### src/rtl/row_loader.sv
// Serial-to-parallel row loader: one cell per accepted beat, commits a WIDTH-bit row.
// Optional even-parity check per word is enabled by defining ROW_LOADER_PARITY_EN.
module row_loader #(
  parameter int WIDTH = 11
) (
  input  logic             clk,
  input  logic             reset,
  input  logic             ser_in,
  input  logic             ser_valid,
  output logic             ser_ready,
  output logic [WIDTH-1:0] row_d,
  output logic             row_we,
  output logic             busy,
  output logic             err
);

  localparam int CW = $clog2(WIDTH + 1);
  localparam logic [CW-1:0] LAST = CW'(WIDTH - 1);

`ifdef ROW_LOADER_PARITY_EN
  // Full word is kept so the parity bit can be checked against it.
  localparam int SRW = WIDTH;
`else
  // The oldest bit leaves through shift_word straight into row_d.
  localparam int SRW = WIDTH - 1;
`endif

  typedef enum logic [1:0] {
    IDLE,
    SHIFT,
    PARITY,
    COMMIT
  } state_t;

  state_t           state;
  state_t           state_nx;
  logic [CW-1:0]    cnt;
  logic [SRW-1:0]   sr;
  logic [WIDTH-1:0] shift_word;
  logic             accept;
  logic             data_beat;
  logic             load_row;
  logic             par_fail;

  assign ser_ready  = !reset && (state != COMMIT);
  assign accept     = ser_valid && ser_ready;
  assign data_beat  = accept && ((state == IDLE) || (state == SHIFT));
  assign shift_word = {sr[WIDTH-2:0], ser_in};
  assign busy       = (state != IDLE);

  // State register.
  always_ff @(posedge clk) begin
    if (reset) begin
      state <= IDLE;
    end else begin
      state <= state_nx;
    end
  end

  // Next-state decode, commit strobe and parity verdict.
  always_comb begin
    state_nx = state;
    row_we   = 1'b0;
    load_row = 1'b0;
    par_fail = 1'b0;
    unique case (state)
      IDLE: begin
        if (accept) begin
          state_nx = SHIFT;
        end
      end
      SHIFT: begin
        if (accept && (cnt == LAST)) begin
`ifdef ROW_LOADER_PARITY_EN
          state_nx = PARITY;
`else
          state_nx = COMMIT;
          load_row = 1'b1;
`endif
        end
      end
      PARITY: begin
`ifdef ROW_LOADER_PARITY_EN
        if (accept) begin
          if (ser_in == ^sr) begin
            state_nx = COMMIT;
            load_row = 1'b1;
          end else begin
            state_nx = IDLE;
            par_fail = 1'b1;
          end
        end
`else
        state_nx = IDLE;
`endif
      end
      COMMIT: begin
        row_we   = 1'b1;
        state_nx = IDLE;
      end
      default: begin
        state_nx = IDLE;
      end
    endcase
  end

  // Bit counter: 1 after the first bit, WIDTH after the last, cleared on exit.
  always_ff @(posedge clk) begin
    if (reset) begin
      cnt <= '0;
    end else if (state == COMMIT) begin
      cnt <= '0;
    end else if (accept) begin
      unique case (state)
        IDLE:    cnt <= CW'(1);
        SHIFT:   cnt <= cnt + CW'(1);
        default: cnt <= '0;
      endcase
    end
  end

  // Shift register only moves on accepted data beats, so idle X never enters.
  always_ff @(posedge clk) begin
    if (reset) begin
      sr <= '0;
    end else if (data_beat) begin
      sr <= shift_word[SRW-1:0];
    end
  end

  // Row output register, loaded only on entry to COMMIT.
  always_ff @(posedge clk) begin
    if (reset) begin
      row_d <= '0;
    end else if (load_row) begin
`ifdef ROW_LOADER_PARITY_EN
      row_d <= sr;
`else
      row_d <= shift_word;
`endif
    end
  end

`ifdef ROW_LOADER_PARITY_EN
  // One-cycle error pulse after a rejected parity bit.
  always_ff @(posedge clk) begin
    if (reset) begin
      err <= 1'b0;
    end else begin
      err <= par_fail;
    end
  end
`else
  assign err = 1'b0;
  logic unused_par;
  assign unused_par = par_fail;
`endif

endmodule

### config.mk
export PLATFORM = asap7
export DESIGN_NAME = row_loader
export DESIGN_NICKNAME = d
export VERILOG_FILES = /design/src/rtl/row_loader.sv
export SDC_FILE = /design/constraint.sdc
export NUM_CORES = 1
export LEC_CHECK = 0
export BUFFER_PORTS_ARGS = -buffer_cell BUFx2_ASAP7_75t_R
export CORE_MARGIN = 1.5
export CORE_UTILIZATION = 57
export CORNER = WC
export CTS_CLUSTER_DIAMETER = 25
export DETAILED_ROUTE_END_ITERATION = 10
export PLACE_DENSITY_LB_ADDON = 0.3
export SLEW_MARGIN = 25
export SYNTH_ARGS = -nofsm -noshare
export SYNTH_HDL_FRONTEND = slang
export SYNTH_SLANG_ARGS = --single-unit
### constraint.sdc
# times in ps, capacitances in fF
create_clock -name clk -period 452 [get_ports clk]
set_input_delay 135.6 -clock clk [delete_from_list [all_inputs] [get_ports clk]]
set_output_delay 135.6 -clock clk [all_outputs]
set_load 3 [all_outputs]
# After elaboration in Yosys (flattened, before gate mapping)
# Index checks and enable logic that the tools add are counted.
# Widths: inputs -> output; s select.
totals:
  reg_bits: 27
  output_inout_bits: 15
classes:
  n_addsub: 1
  n_eq_ne: 7
  reduce_logical: 11
  mux: 7
ops:
  columns: ["op", "count"]
  rows:
  - ["$pmux 4 s2", 1]
  - ["$pmux 2 s3", 1]
  - ["$add 4x1->4 const B", 1]
  - ["$eq 2x2->1 const B", 2]
  - ["$eq 4x4->1 const B", 1]
  - ["$logic_and 1x1->1", 4]
  - ["$mux 2", 2]
  - ["$ne 2x2->1 const B", 2]
  - ["$reduce_or 2->1", 2]
  - ["$mux 1", 3]
  - ["$eq 2x1->1 const B", 1]
  - ["$logic_not 2->1", 1]
  - ["$ne 2x1->1 const B", 1]
  - ["$reduce_and 2->1", 1]
  - ["$reduce_bool 2->1", 1]
  - ["$logic_not 1->1", 1]
  - ["$logic_or 1x1->1", 1]

# Longest topological paths before layout
depth:
  word_depth: 6
  mapped_depth: 7
  depth_no_buf: 4

# Worst setup path before layout
# Ideal clock, no wire load.
synth_timing:
  kind: "input to register"
  from: "input reset"
  to: "register sr[1]"
  n_path_buf: 3
  slack_ps: 39.4
  setup_ps: 8.5
  path_stages: 7
  t_required_ps: 443.5
  arrival_time_ps: 404.1
  cell_sequence: "BUFx3 INVx1 AND3x1 BUFx3 NAND2x1 OA211x2 BUFx2"
synth_between:
  elab_chain_len: 4
synth_rtl:
  columns: ["element", "line", "rtl"]
  rows:
  - ["start: declaration", "7", "input logic reset,"]
  - ["$logic_not 1->1", "45", "assign ser_ready = !reset && (state != COMMIT);"]
  - ["$logic_and 1x1->1", "45", null]
  - ["$logic_and 1x1->1", "46", "assign accept = ser_valid && ser_ready;"]
  - ["$logic_and 1x1->1", "47", "assign data_beat = accept && ((state == IDLE) || (state == SHIFT));"]
  - ["end signal: assignment", "127", "sr <= shift_word[SRW-1:0];"]
  - ["end: declaration", "38", "logic [SRW-1:0] sr;"]
# Several ways; a longest one is shown, not always the timed one.
# A chain may end at the register's enable or synchronous reset.

# Worst setup path in the final report
layout_timing:
  from: "register state[0]"
  to: "output busy"
layout_between:
  elab_chain_len: 1
layout_rtl:
  columns: ["element", "line", "rtl"]
  rows:
  - ["start: declaration", "35", "state_t state;"]
  - ["start signal: assignment", "56", "state <= state_nx;"]
  - ["$reduce_bool 2->1", "49", "assign busy = (state != IDLE);"]
  - ["end: declaration", "13", "output logic busy,"]
# No other way between the ends.

==> results by group <==
CTS
  • H-tree depth: 1
  • Clock sink count: 27
  • CTS tree: done
  • Worst-Skew Late Latency: just under 80 ps
  • Cts repair resizes: 0
  • CTS buffer count: 3
  • Reg clk slew, reported paths: between 70 and 80 ps
  • CTS Hold Bufs: 0
  • Setup bufs post-CTS: 0
  • Root buffer cell: BUFx2
  • Clk buf depth: 2

Floorplanning
  • Ports: 19
  • Die X: between 8 and 9 um
  • Rows: 20
  • Core area: 30.6 um^2
  • Initial core utilization: 0.608
  • Die ar.: 75.9 um^2
  • Die Span Y: 8.71 um

Placed design
  • Half-perimeter wire length after placement: 211 um
  • Port buffer count: 17
  • Placer Congestion: 0.490
  • Place WS: roughly 35 ps

Routing
  • Remaining DRCs: 0
  • Via/cell ratio: ~5.9
  • DR WL/cell: roughly 1.5 um
  • Via count: approximately 1100
  • Drt pass-1 iters: 2
  • Iteration-0 DRC Markers: 16
  • Drt total wl: between 200 and 300 um
  • Final ANT Viol Nets: 0

Worst setup path
  • Crit start category: register
  • Worst r2r dst: row_d[6]
  • Worst path slowest cell: DFFHQNx1
  • CP endpoint: busy
  • Worst Path Max Fanout: 6
  • Cell Chain, Critical Path: BUFx2, NAND2x1, BUFx2
  • Crit. Startpoint: state[0]
  • CP Data Required Time: approximately 320 ps
  • Reg2reg setup slack: between 40 and 50 ps
  • Crit-path max cell delay: approximately 110 ps
  • CP most frequent cell: BUFx2
  • Crit. End Element: primary output
  • Reg2reg start: cnt[0]
  • Worst reg-to-reg path cell count: 5
  • Kind of critical path: register to primary output
  • Worst EP arrival: 302 ps

GRT
  • Total GRT Usage: 0.0462
  • First-pass GRT wire length: roughly 470 um
  • Vias in the first global route: 1095
  • GRT overflow: 0
  • Pin count of the biggest net entering global routing: 21

Worst hold path
  • Hold path start: reset
  • Hold Crit Class: input port to register
  • Worst Hold Path Cells: 2

Timing
  • Slew headroom: 0.671
  • Final Max Tran Viols: 0
  • Worst-Margin Slew: approximately 110 ps
  • Worst setup margin: approximately 14 ps
  • Final setup TNS: 0 ps
  • Final Skew: slightly below 10 ps
  • Period utilization: 0.968
  • RSZ-0062 raised after global routing: false
  • Maximum clock rate: 2.28 GHz
  • # setup viols final: 0
  • Final Hold Fails: 0
  • Crit path time final: between 400 and 500 ps

Yosys
  • Post-Synthesis Net Count: 150
  • Sequential area share after synthesis: 0.423
  • Post-Syn Area: approximately 19 um^2
  • Syn_area_per_cell: 0.127 um^2
  • YS warnings: 1
  • Flop and latch count out of synthesis: 27
  • Unique masters post-synth: 20
  • Syn Inst Count: about 150

Finish
  • Ant. Diodes: 0
  • Area Overhead vs Synth: 8.86%
  • Commonest cells after routing, fill and taps aside: 28 x INVx1, 28 x BUFx2, 27 x DFFHQNx1, 16 x OA211x2, 11 x NAND2x1
  • Final net count: approximately 160
  • Fill count: around 180
  • Share of cells above drive strength 1: 0.399

Run status
  • Status: finished clean

Pwr
  • PwrDens: about 5300 nW/um^2
  • Leakage: 250 nW
  • Worst VDD drop: about 4.8 mV

Job
  • Max-Cap Viols: 0
==> worst min path at each step <==
stage | endpoint | slack (ps)
floorplan | row_d[10] | 82
CTS | sr[0] | 68
finish | sr[0] | 69
global route | sr[0] | 67
global placement | row_d[10] | 85
detailed placement | row_d[10] | 88
==> cells in the mapped netlist (all sizes together) <==
cell	count	area [um^2]
OA211	16	1.87
INV	28	1.22
OR5	1	0.117
NOR2	3	0.321
OR3	6	0.525
BUF	24	2.17
OA21	10	1.02
AOI21	1	0.117
OAI21	2	0.233
AOI211	8	1.40
AO21	1	0.0875
OR2	2	0.175
OR4	1	0.117
DFFHQN	27	7.87
TIELO	1	0.0437
AND3	4	0.350
NAND2	11	0.962
==> kinds of logic (layout without fill, tap and decap cells) <==
family,after synthesis,in the layout,synth area share
simple gates,28,28,0.138
buf+inv,52,59,0.183
other cells,1,1,0.00235
flops,27,27,0.423
compound gates,38,38,0.254
==> report_power, final <==
part           internal (mW)  leakage [nW]  switching, mW  total, mW
registers             0.0574          70.7        0.00163     0.0591
clock network         0.0228          12.7         0.0174     0.0402
logic                0.00388           167        0.00467    0.00871
==> routing by layer <==
layer / track usage / vias to the layer above / wire length, um
M1: - / 474 / -
M2: 0.103 / 611 / 120
M3: 0.0875 / 41 / 135
M4: 0.0196 / 13 / 16
M5: 0.0150 / 0 / 11
M6: 0 / 0 / 0
M7: 0 / - / 0
==> layout make-up <==
cell class                      instances  area, um^2  area share
Tap cell                               40        1.17      0.0576
Multi-Input combinational cell         66        7.29       0.360
Inverter                               28        1.22      0.0605
Sequential cell                        27        7.87       0.389
Tie cell                                1      0.0437     0.00216
Clock buffer                            4       0.656      0.0324
Timing Repair Buffer                   27        2.00      0.0986
==> critical path: cells and delay by family, from the launching register on <==
kind / cells / cell delay [ps]
flops: 1 / 113
buf+inv: 2 / 89
simple gates: 1 / 19
==> metrics by stage <==
step	power [mW]	utilization	instances	cell area (um^2)	hold slack, ps
after global routing	0.110	0.661	193	20.3	67.3
after floorplan	0.0699	-	146	18.6	82.4
after CTS	0.108	0.659	192	20.2	68.3
after global placement	0.0698	0.638	188	19.5	85.1
after detailed placement	0.0699	0.638	188	19.5	87.6
final	0.108	0.661	193	20.3	69.4
==> sequential cells by signal, summed over array words and instances (netlist names) <==
register,flops
row_d,11
sr,10
cnt,4
state,2
Note: power is estimated with default switching activity, not from simulation.
